## config.mk

```make
export PLATFORM = asap7
export DESIGN_NAME = inst_enc
export DESIGN_NICKNAME = d
export VERILOG_FILES = /design/src/rtl/inst_enc.sv
export SDC_FILE = /design/constraint.sdc
export NUM_CORES = 1
export LEC_CHECK = 0
export ABC_AREA = 1
export BUFFER_PORTS_ARGS = -buffer_cell BUFx2_ASAP7_75t_R
export CAP_MARGIN = 20
export CORE_ASPECT_RATIO = 2
export CORE_MARGIN = 0.75
export CORE_UTILIZATION = 51
export CORNER = BC
export DETAILED_ROUTE_END_ITERATION = 16
export GPL_TIMING_DRIVEN = 0
export MAX_ROUTING_LAYER = M5
export PLACE_DENSITY_LB_ADDON = 0.15
export SYNTH_ARGS = -nofsm -noshare
export SYNTH_HDL_FRONTEND = slang
export SYNTH_SLANG_ARGS = --single-unit
```

## constraint.sdc

```tcl
# times in ps, capacitances in fF
create_clock -name clk -period 190 [get_ports clk]
set_input_delay 9.5 -clock clk [delete_from_list [all_inputs] [get_ports clk]]
set_output_delay 9.5 -clock clk [all_outputs]
set_load 5 [all_outputs]
```

## src/rtl/inst_enc.sv

```systemverilog
// RV32I instruction encoder: packs micro-op fields into 32-bit words with byte addresses.
// Optional immediate range checking is enabled by defining ENC_RANGE_CHECK_EN.
module inst_enc #(
    parameter int                 ADDR_W    = 32,
    parameter logic [ADDR_W-1:0]  BASE_ADDR = '0
) (
    input  logic              clk,
    input  logic              rst,
    input  logic              clear,
    input  logic              in_valid,
    output logic              in_ready,
    input  logic [2:0]        in_op,
    input  logic [4:0]        in_rd,
    input  logic [4:0]        in_rs1,
    input  logic [4:0]        in_rs2,
    input  logic [31:0]       in_imm,
    output logic              out_valid,
    input  logic              out_ready,
    output logic [31:0]       out_inst,
    output logic [ADDR_W-1:0] out_addr,
    output logic [15:0]       word_cnt,
    output logic              err
);

    localparam logic [2:0]  OP_ADD  = 3'd0;
    localparam logic [2:0]  OP_SUB  = 3'd1;
    localparam logic [2:0]  OP_ADDI = 3'd2;
    localparam logic [2:0]  OP_BNE  = 3'd3;
    localparam logic [2:0]  OP_JAL  = 3'd4;
    localparam logic [2:0]  OP_LUI  = 3'd5;
    localparam logic [31:0] NOP     = 32'h0000_0013;

    logic [ADDR_W-1:0] addr_cnt;
    logic [ADDR_W-1:0] addr_now;
    logic [31:0]       enc_inst;
    logic              enc_bad;
    logic              range_bad;
    logic              capture;

    assign in_ready = !out_valid || out_ready;
    assign capture  = in_valid && in_ready;
    // A same-cycle clear restarts the sequence before the captured word takes its address.
    assign addr_now = clear ? BASE_ADDR : addr_cnt;

`ifdef ENC_RANGE_CHECK_EN
    always_comb begin
        range_bad = 1'b0;
        case (in_op)
            OP_ADDI: range_bad = !((&in_imm[31:11]) || !(|in_imm[31:11]));
            OP_BNE:  range_bad = !((&in_imm[31:12]) || !(|in_imm[31:12])) || in_imm[0];
            OP_JAL:  range_bad = !((&in_imm[31:20]) || !(|in_imm[31:20])) || in_imm[0];
            OP_LUI:  range_bad = |in_imm[11:0];
            default: range_bad = 1'b0;
        endcase
    end
`else
    assign range_bad = 1'b0;
`endif

    always_comb begin
        enc_inst = NOP;
        enc_bad  = 1'b0;
        case (in_op)
            OP_ADD:  enc_inst = {7'b0000000, in_rs2, in_rs1, 3'b000, in_rd, 7'b0110011};
            OP_SUB:  enc_inst = {7'b0100000, in_rs2, in_rs1, 3'b000, in_rd, 7'b0110011};
            OP_ADDI: enc_inst = {in_imm[11:0], in_rs1, 3'b000, in_rd, 7'b0010011};
            OP_BNE:  enc_inst = {in_imm[12], in_imm[10:5], in_rs2, in_rs1, 3'b001,
                                 in_imm[4:1], in_imm[11], 7'b1100011};
            OP_JAL:  enc_inst = {in_imm[20], in_imm[10:1], in_imm[11], in_imm[19:12],
                                 in_rd, 7'b1101111};
            OP_LUI:  enc_inst = {in_imm[31:12], in_rd, 7'b0110111};
            default: enc_bad  = 1'b1;
        endcase
        if (range_bad) begin
            enc_inst = NOP;
            enc_bad  = 1'b1;
        end
    end

    always_ff @(posedge clk) begin
        if (rst) begin
            out_valid <= 1'b0;
            out_inst  <= '0;
            out_addr  <= '0;
            word_cnt  <= '0;
            err       <= 1'b0;
            addr_cnt  <= BASE_ADDR;
        end else if (capture) begin
            out_valid <= 1'b1;
            out_inst  <= enc_inst;
            out_addr  <= addr_now;
            addr_cnt  <= addr_now + ADDR_W'(4);
            if (clear)
                word_cnt <= 16'd1;
            else if (word_cnt != 16'hFFFF)
                word_cnt <= word_cnt + 16'd1;
            err <= (err && !clear) || enc_bad;
        end else begin
            if (out_ready)
                out_valid <= 1'b0;
            if (clear) begin
                addr_cnt <= BASE_ADDR;
                word_cnt <= '0;
                err      <= 1'b0;
            end
        end
    end

endmodule

```

# Yosys cells after proc, flatten, opt, wreduce, memory -nomap -nowiden
# Index checks and enable logic that the tools add are counted.
[word_totals] ff_bits=114 in_bits=55 output_inout_bits=83 wordCells=38
[classes] add_sub_neg=2 n_eq_ne=6 muxes=12 reduce_logical=12
[op_table] operator="$pmux 32 s6" n=1
[op_table] operator="$mux 16" n=4
[op_table] operator="$mux 32" n=2
[op_table] operator="$add 32x3->32 const B" n=1
[op_table] operator="$add 16x1->16 const B" n=1
[op_table] operator="$ne 16x16->1 const B" n=1
[op_table] operator="$eq 3x2->1 const B" n=2
[op_table] operator="$eq 3x3->1 const B" n=2
[op_table] operator="$reduce_bool 2->1" n=3
[op_table] operator="$reduce_or 6->1" n=1
[op_table] operator="$mux 1" n=5
[op_table] operator="$eq 3x1->1 const B" n=1
[op_table] operator="$logic_not 3->1" n=1
[op_table] operator="$logic_and 1x1->1" n=2
[op_table] operator="$logic_not 1->1" n=2
[op_table] operator="$logic_or 1x1->1" n=2
[op_table] operator="$reduce_and 2->1" n=1

# Logic depth before layout (Yosys ltp)
# Gate-level depths: netlist of the first run.
[logic_depth] ltp_word=5 ltp_mapped=12 ltp_nobuf=10

# Worst setup path after synthesis of the first run
# Ideal clock, no wire load.
[synth_timing] path_kind="reg2reg" startpoint="register word_cnt[6]" endpoint="register word_cnt[2]" arrival_time_ps=188.7 slack_ps=-10.4 path_stages_with_launch=9 path_cell_list="DFFHQNx1 > INVx2 > NAND2x1 > NOR3x2 > NAND3x2 > OAI21x1 > BUFx4f > NAND2x1 > AOI21x1"
[synth_via] elab_chain_len=3
[synth_lines] item="from (decl)" line="21" text="output logic [15:0] word_cnt,"
[synth_lines] item="from (signal assigned)" line="96" text="word_cnt <= word_cnt + 16'd1;"
[synth_lines] item="$ne 16x16->1" line="95" text="else if (word_cnt != 16'hFFFF)"
[synth_lines] item="$reduce_bool 2->1 (no line)"
[synth_lines] item="$reduce_and 2->1 (no line)"
# Every way passes these cells.
# A chain may end at the register's enable or synchronous reset.

# Worst setup path after layout of the first run
[layout_timing] startpoint="register out_valid" endpoint="register addr_cnt[23]"
[layout_via] elab_chain_len=4
[layout_lines] item="from (decl)" line="17" text="output logic out_valid,"
[layout_lines] item="from (signal assigned)" line="82" text="out_valid <= 1'b0;"
[layout_lines] item="from (signal assigned)" line="89" text="out_valid <= 1'b1;"
[layout_lines] item="from (signal assigned)" line="100" text="out_valid <= 1'b0;"
[layout_lines] item="$logic_not 1->1" line="40" text="assign in_ready = !out_valid || out_ready;"
[layout_lines] item="$logic_or 1x1->1" line="40"
[layout_lines] item="$logic_and 1x1->1" line="41" text="assign capture = in_valid && in_ready;"
[layout_lines] item="$mux 32" line="88" text="end else if (capture) begin"
[layout_lines] item="to (signal assigned)" line="92" text="addr_cnt <= addr_now + ADDR_W'(4);"
[layout_lines] item="to (decl)" line="33" text="logic [ADDR_W-1:0] addr_cnt;"
# Every way passes these cells.

==> flow_summary.json, run 1 <==
{
  "cp-start-kind": "flip-flop",
  "gp_congestion": 0.633,
  "drv_cap": 0,
  "hold_depth": 4,
  "die_w_um": 11.0,
  "power_density_mw_per_mm2": 21400,
  "start_util": 0.516,
  "hp-start": "rst",
  "synth_xor_xnor_area_share": 0.0266,
  "drt-vias-per-instance": 6.06,
  "worst_r2r_endpoint": "addr_cnt[23]",
  "clock_latency_ps": 64,
  "synthAdderAreaFrac": 0,
  "hold_viol": 0,
  "worst_ep_required_time_ps": 239,
  "crit_type": "flip-flop to flip-flop",
  "syn-num-nets": 824,
  "skew_ps": 5.40,
  "hp-class": "input port to flip-flop",
  "rsz0062_at_grt": "yes",
  "hold_end": "out_inst[30]",
  "synth_cells": 769,
  "rr_startpoint": "out_valid",
  "n_antenna_cell": 0,
  "fin_nets": 1123,
  "ys.flop_type": "DFFHQNx1",
  "pin_count": 138,
  "place.port_buffers": 135,
  "die-area_um2": 226,
  "drc": 0,
  "finalSetupTns_ps": 0,
  "ys_async_sr_fraction": 0,
  "die_y_um": 20.5,
  "yosysWarnings": 1,
  "gr-total-overflow": 0,
  "regArea_um2": 33.0,
  "cts.path.max_buffers": 2,
  "synth_compound_area_frac": 0.230,
  "cts_tree": "built",
  "leakagePower_uw": 0.0763,
  "reg2reg_depth": 7,
  "post-route-period-util": 0.978,
  "critPathMaxFanout": 5,
  "drtPass1Iterations": 3,
  "ir_drop_mv": 9.43,
  "grt_max_degree": 17,
  "design.core.area_um2": 179,
  "final_antenna_net_count": 0,
  "worst_slew_pin_slew_ps": 54.9,
  "area_growth_pct": 34.2,
  "cp_data_arrival_time_ps": 235,
  "numCtsBuffers": 17,
  "netlist_area_um2": 92.2,
  "vias": 7394,
  "period_needed_ps": 186,
  "drt_iter0_drc": 90,
  "ys_types": 34,
  "final_area_um2": 124,
  "cts-root-buf": "BUFx4",
  "grt_usage": 0.155,
  "clkSlewWorstSetupHoldPaths_ps": 13,
  "drive_above_1_share": 0.491,
  "mostFrequentLayoutCell": "BUFx2",
  "slew_headroom": 0.828,
  "fin_total_pwr_uw": 2650,
  "setup_viol": 0,
  "synth.avg_cell_area_um2": 0.120,
  "multi_input_area_um2": 49.8,
  "rows": 70,
  "grt_pass1_wl_um": 3400,
  "status": "finished clean",
  "ys_seq_area_frac": 0.357,
  "h-tree-depth": 4,
  "hpwl_um": 1530,
  "fmax_mhz": 5380,
  "yosys_register_bits": 113,
  "crit_path_end_kind": "flip-flop",
  "clock-sinks": 113,
  "drv_slew": 0,
  "final_core_util": 0.693,
  "synth_simple_gate_area_share": 0.281,
  "wl_um": 2120,
  "wl_per_cell_um": 1.74,
  "synth_comb_area_leader": "simple AND/OR/NAND/NOR gates",
  "grt_pass1_vias": 7300,
  "place_area_um2": 106,
  "fillCellCount": 971,
  "rrSetupSlack_ps": 4,
  "final_cell_mix": "BUFx2, INVx1, DFFHQNx1"
}
power by group:
group          leakage [uW]  internal, uW  switching [uW]
logic                0.0519           201             220
registers            0.0184           940            12.6
clock network       0.00587           826             453
flip-flops by register name, indices dropped and copies added, names as in the netlist:
register,count
word_cnt,16
out_valid,1
out_addr,32
err,1
out_inst,31
addr_cnt,32
metrics by stage:
step                setup WS (ps)  hold WS (ps)  instances
floorplan                   -4.99          14.6        769
global placement            -25.1          28.2       1044
detailed placement          -27.5          28.9       1044
CTS                         0.447         0.582       1208
global route                -1.98         0.552       1221
finish                       4.11          1.35       1221
critical path: stages (launching register included):
cell	delay, ps
DFFHQNx1	40
OAI21x1	20
BUFx6f	18
NOR2x2	14
NAND2x1	24
NOR2x1	23
AO21x1	23
AOI21x1	8
synth_stat cells (14+ instances only):
library cell	instances	share of area
DFFHQNx1	113	0.36
NAND3x1	15	0.026
AND2x2	38	0.036
AND3x1	16	0.015
OAI21x1	18	0.023
INVx1	148	0.070
NAND2x1	64	0.061
AO21x1	34	0.032
NOR2x2	19	0.030
AOI21x1	30	0.038
NOR2x1	76	0.072
AO22x1	14	0.020
BUFx2	29	0.023
OA21x2	90	0.10
area by class of cell:
type / instances / area share
flip-flops and latches: 113 / 0.266
clock inverters: 10 / 0.00942
repair buffers: 280 / 0.168
multi-input cells: 469 / 0.402
inverters: 154 / 0.0551
clock buffers: 22 / 0.0423
plain buffers: 33 / 0.0244
well taps: 140 / 0.0330
per-layer routing:
| layer | global-route usage | wire, um | up-vias |
|---|---|---|---|
| M7 | - | 0 | - |
| M6 | - | 0 | 0 |
| M5 | 0.0398 | 98 | 0 |
| M4 | 0.0264 | 113 | 113 |
| M3 | 0.278 | 1170 | 357 |
| M2 | 0.227 | 744 | 3911 |
| M1 | - | - | 3013 |
timing repair:
| action | in CTS | in global routing |
|---|---|---|
| endpoints found under the hold margin | 68 | 0 |
| hold buffers | 126 | 0 |
| pin swaps | 3 | 11 |
| endpoints found under the setup margin | 43 | 29 |
| gates resized for setup | 2 | 5 |
| setup buffers | 6 | 13 |
cell families after synthesis:
kind of cell / count (synthesis)
AOI/OAI and AO/OA: 198
xor gates and xnor gates: 15
and+or+nand+nor: 256
DFF: 113
buffers and inverters: 187
how the worst max path moves through the flow:
stage	startpoint	end	slack, ps	cells after the start
after floorplan	word_cnt[1]	word_cnt[2]	-5	8
after global placement	out_valid	addr_cnt[26]	-25	6
after detailed placement	out_valid	addr_cnt[26]	-28	6
after CTS	out_valid	addr_cnt[23]	0.4	7
after global routing	out_valid	addr_cnt[23]	-2	7
final	out_valid	addr_cnt[23]	4	7
No activity file was read; power rests on OpenSTA's default activity.
==> run 2, diff against run 1 <==
==> constraint.sdc (replaced) <==
# times in ps, capacitances in fF
create_clock -name clk -period 190 [get_ports clk]
set_input_delay 19 -clock clk [delete_from_list [all_inputs] [get_ports clk]]
set_output_delay 19 -clock clk [all_outputs]
set_load 5 [all_outputs]
==> flow_summary.json, run 2 (same netlist as run 1, synthesis figures left out) <==
{
  "cp_num_buf_inv": 1,
  "design.core.area_um2": 179,
  "numCtsBuffers": 17,
  "intPower_uw": 1950,
  "final_area_um2": 121,
  "worst_ep_required_time_ps": 239,
  "mostFrequentLayoutCell": "BUFx2",
  "placed_cells": 1044,
  "grt_pass1_vias": 7148,
  "final_antenna_net_count": 0,
  "final_cells": 1180,
  "gr-total-overflow": 0,
  "switchingPower_uw": 682,
  "drive_above_1_share": 0.471,
  "critPathMaxFanout": 5,
  "hold_end": "out_inst[6]",
  "rr_startpoint": "out_valid",
  "drv_slew": 0,
  "drv_cap": 0,
  "grt_usage": 0.151,
  "ir_drop_mv": 9.42,
  "crit_path_end_kind": "flip-flop",
  "final_core_util": 0.676,
  "cp-start-kind": "flip-flop",
  "drt-m2-wl_um": 735,
  "worst_r2r_endpoint": "addr_cnt[23]",
  "die_y_um": 20.5,
  "start_util": 0.516,
  "area_growth_pct": 30.9,
  "vias": 7155,
  "hp-start": "rst",
  "fmax_mhz": 5280,
  "hold_ws_ps": 1.79,
  "drt_iter0_drc": 93,
  "clkSlewWorstSetupHoldPaths_ps": 13,
  "n_antenna_cell": 0,
  "finalSetupTns_ps": 0,
  "power_density_mw_per_mm2": 21800,
  "slew_headroom": 0.829,
  "cp_top_family": "simple AND/OR/NAND/NOR gates",
  "fin_nets": 1082,
  "pin_count": 138,
  "cp_cell_sequence": "OAI21x1 > BUFx6f > NOR2x2 > NAND2x1 > NOR2x1 > AO21x1 > AOI21x1",
  "drc": 0,
  "die-area_um2": 226,
  "grt_pass1_wl_um": 3310,
  "regArea_um2": 33.0,
  "rrSetupSlack_ps": 0.5,
  "h-tree-depth": 4,
  "drtPass1Iterations": 4,
  "pwr-share-clk": 0.487,
  "post-route-period-util": 0.997,
  "hold_viol": 0,
  "leakagePower_uw": 0.0741,
  "hold_depth": 5,
  "cp_data_arrival_time_ps": 239,
  "seq_power_share": 0.361,
  "worst_slew_pin_slew_ps": 54.6,
  "combPwrFrac": 0.152,
  "place_area_um2": 106,
  "skew_ps": 4.81,
  "place.port_buffers": 135,
  "gp_congestion": 0.633,
  "fillCellCount": 1004,
  "m3_length_um": 1130,
  "final_cell_mix": "BUFx2, INVx1, DFFHQNx1",
  "wl_m4_um": 102,
  "status": "finished clean",
  "wl_um": 2070,
  "crit_path_max_incr_delay_ps": 42,
  "swShare": 0.259,
  "clock-sinks": 113,
  "critPathSlowestCell": "DFFHQNx1",
  "multi_input_area_um2": 49.8,
  "cts_tree": "built",
  "rows": 70,
  "drt-vias-per-instance": 6.06,
  "rsz0062_at_grt": "yes",
  "reg2reg_depth": 7,
  "crit_type": "flip-flop to flip-flop",
  "clock_latency_ps": 63,
  "reg_top3": "addr_cnt (32), out_addr (32), out_inst (31)",
  "period_needed_ps": 190,
  "setup_viol": 0,
  "cts.path.max_buffers": 2,
  "cts-root-buf": "BUFx4",
  "hpwl_um": 1530,
  "hp-class": "input port to flip-flop",
  "wl_per_cell_um": 1.76,
  "die_w_um": 11.0,
  "grt_max_degree": 17
}
[run 2: what timing repair did]
item	4_1_cts	5_1_grt
endpoints found under the setup margin	43	32
setup buffers	6	11
endpoints found under the hold margin	49	1
gates resized for setup	2	5
hold buffers	86	1
pin swaps	3	13
[run 2: how the worst max path moves through the flow]
stage,slack (ps),startpoint,to,depth (start not counted)
finish,0.5,out_valid,addr_cnt[23],7
global route,-4,out_valid,addr_cnt[23],7
CTS,0.4,out_valid,addr_cnt[23],7
detailed placement,-28,out_valid,addr_cnt[26],6
global placement,-25,out_valid,addr_cnt[26],6
floorplan,-5,word_cnt[1],word_cnt[2],8
[run 2: worst reg2reg max path: cells and delay by family (launching register included)]
family	cells	stage delay, ps
AND/OR/NAND/NOR	3	63
buffers and inverters	1	19
flip-flops	1	42
AO/OA/AOI/OAI	3	53
[run 2: power by group through the flow]
stage                     Sequential [uW]  Combinational [uW]  Clock (uW)
after global placement                979                 347           0
after global routing                  953                 416        1320
after detailed placement              979                 349           0
final                                 952                 401        1280
after CTS                             953                 397        1290
after floorplan                       978                 257           0
[run 2: metrics by stage]
step | worst slack, ps | total power (uW)
final | 0.496 | 2630
after global routing | -3.89 | 2690
after CTS | 0.447 | 2640
after detailed placement | -27.5 | 1330
after global placement | -25.1 | 1330
after floorplan | -4.99 | 1240
[run 2: layout make-up]
type,instances,share of cell area
multi-input combinational,469,0.412
sequential,113,0.273
timing repair buffer,239,0.147
inverter,154,0.0565
clock buffer,22,0.0433
tap,140,0.0338
buffer,33,0.0249
clock inverter,10,0.00966
[run 2: per-layer routing]
layer / part of all wire / GRT usage / up-vias
M4: 0.049 / 0.0256 / 106
M7: 0 / - / -
M3: 0.54 / 0.266 / 311
M2: 0.35 / 0.222 / 3806
M1: - / - / 2932
M5: 0.051 / 0.0449 / 0
M6: 0 / - / 0
==> run 3, diff against run 2 <==
--- a/config.mk
+++ b/config.mk
@@ -8,9 +8,11 @@
 export ABC_AREA = 1
 export BUFFER_PORTS_ARGS = -buffer_cell BUFx2_ASAP7_75t_R
 export CAP_MARGIN = 20
+export CELL_PAD_IN_SITES_DETAIL_PLACEMENT = 1
+export CELL_PAD_IN_SITES_GLOBAL_PLACEMENT = 1
 export CORE_ASPECT_RATIO = 2
 export CORE_MARGIN = 0.75
-export CORE_UTILIZATION = 51
+export CORE_UTILIZATION = 39
 export CORNER = BC
 export DETAILED_ROUTE_END_ITERATION = 16
 export GPL_TIMING_DRIVEN = 0
==> flow_summary.json, run 3 (same netlist as run 1, synthesis figures left out) <==
{
  "grt_max_degree": 17,
  "drc": 0,
  "power_density_mw_per_mm2": 22900,
  "grt_pass1_wl_um": 3790,
  "status": "finished clean",
  "finalSetupTns_ps": 0,
  "fin_nets": 1086,
  "regArea_um2": 33.0,
  "crit_type": "flip-flop to flip-flop",
  "n_antenna_cell": 0,
  "hpwl_um": 1860,
  "placed_cells": 1064,
  "rows": 80,
  "cp_top_family": "simple AND/OR/NAND/NOR gates",
  "combPwrFrac": 0.145,
  "clock_latency_ps": 60,
  "slew_headroom": 0.824,
  "pin_count": 138,
  "intPower_uw": 2140,
  "wl_um": 2490,
  "drt-vias-per-instance": 5.97,
  "worst_ep_required_time_ps": 241,
  "clkSlewWorstSetupHoldPaths_ps": 9,
  "setup_slack_ps": 4.92,
  "switchingPower_uw": 682,
  "gr-total-overflow": 0,
  "hold_ws_ps": 4.15,
  "h-tree-depth": 4,
  "crit_path_max_incr_delay_ps": 41,
  "final_antenna_net_count": 0,
  "seq_power_share": 0.340,
  "final_cell_mix": "BUFx2, INVx1, DFFHQNx1",
  "pwr-share-clk": 0.516,
  "cp_data_arrival_time_ps": 236,
  "start_util": 0.393,
  "cp_num_buf_inv": 1,
  "drtPass1Iterations": 4,
  "period_needed_ps": 185,
  "mostFrequentLayoutCell": "BUFx2",
  "vias": 7186,
  "cts_tree": "built",
  "design.core.area_um2": 234,
  "area_growth_pct": 33.3,
  "dp_slack_ps": -31.8,
  "grt_pass1_vias": 7423,
  "drv_cap": 0,
  "crit_path_end_kind": "flip-flop",
  "critPathMaxFanout": 5,
  "drive_above_1_share": 0.479,
  "gp_congestion": 0.618,
  "wl_per_cell_um": 2.07,
  "cp_cell_sequence": "NOR2x1 > NAND2x2 > NOR3x2 > NAND3x2 > OAI21x1 > BUFx2 > NAND2x1 > AOI21x1",
  "fmax_mhz": 5400,
  "die_y_um": 23.3,
  "worst_slew_pin_slew_ps": 56.4,
  "skew_ps": 5.64,
  "final_cells": 1203,
  "post-route-period-util": 0.974,
  "cts.path.max_buffers": 2,
  "die_w_um": 12.4,
  "leakagePower_uw": 0.0760,
  "drt_iter0_drc": 57,
  "numCtsBuffers": 17,
  "place.port_buffers": 135,
  "rsz0062_at_grt": "yes",
  "ir_drop_mv": 15.3,
  "hp-class": "input port to flip-flop",
  "clock-sinks": 113,
  "drv_slew": 0,
  "reg_top3": "addr_cnt (32), out_addr (32), out_inst (31)",
  "multi_input_area_um2": 50.2,
  "cp-start-kind": "flip-flop",
  "grt_usage": 0.142,
  "setup_viol": 0,
  "hold_viol": 0,
  "cts-root-buf": "BUFx8",
  "fillCellCount": 1768,
  "critPathSlowestCell": "DFFHQNx1",
  "die-area_um2": 288,
  "swShare": 0.242
}
[run 3: cell count changes in the layout (fill, tap and decap cells not counted), moves of 2 or more]
cell,delta
BUFx10,-16
BUFx16f,+16
BUFx4f,+5
INVx5,-5
NAND2x1,-5
NAND2x2,+5
BUFx24,-4
BUFx3,+4
BUFx12,+3
BUFx2,+2
BUFx6f,+2
[run 3: power by group through the flow]
stage | combinational [uW] | sequential (uW) | clock (uW)
floorplan | 257 | 978 | 0
global placement | 354 | 979 | 0
detailed placement | 355 | 979 | 0
CTS | 405 | 958 | 1460
global route | 426 | 957 | 1500
finish | 409 | 957 | 1450
[run 3: metal layers]
layer,up-vias,global-route usage,wire length [um]
M4,96,0.0311,134
M1,2937,-,-
M6,0,-,0
M7,-,-,0
M5,0,0.0407,101
M3,269,0.264,1440
M2,3884,0.186,809
[run 3: final cells by class]
cell class,count,share of cell area
plain buffers,33,0.0244
clock buffers,29,0.0560
clock inverters,2,0.00119
inverters,154,0.0556
multi-input cells,469,0.409
flip-flops and latches,113,0.268
well taps,160,0.0379
repair buffers,243,0.148
[run 3: metrics by stage]
stage,cell area [um2],power (uW),util
floorplan,92.4,1240,-
global placement,107,1330,0.456
detailed placement,107,1330,0.456
CTS,121,2820,0.516
global route,123,2880,0.524
finish,123,2820,0.524
[run 3: repair_timing]
item	4_1_cts	5_1_grt
gates resized for setup	5	9
pin swaps	5	19
setup buffers	14	9
endpoints found under the setup margin	80	28
hold endpoints to repair	39	8
gates cloned	1	0
hold buffers	75	9
[run 3: final timing paths]
path | slack [ps] | end | cells after the start | startpoint
worst max-delay path | 5 | word_cnt[9] | 8 | word_cnt[2]
worst min-delay path | 4 | out_inst[22] | 4 | in_rs2[2]
worst min register to register | 43 | out_addr[0] | 2 | addr_cnt[0]
worst max register to register | 5 | word_cnt[9] | 8 | word_cnt[2]
[run 3: worst reg2reg max path, delay by kind of cell, from the launching register on]
kind	cells	stage delay (ps)
simple gates	5	90
flops	1	41
buf+inv	1	25
compound gates	2	22
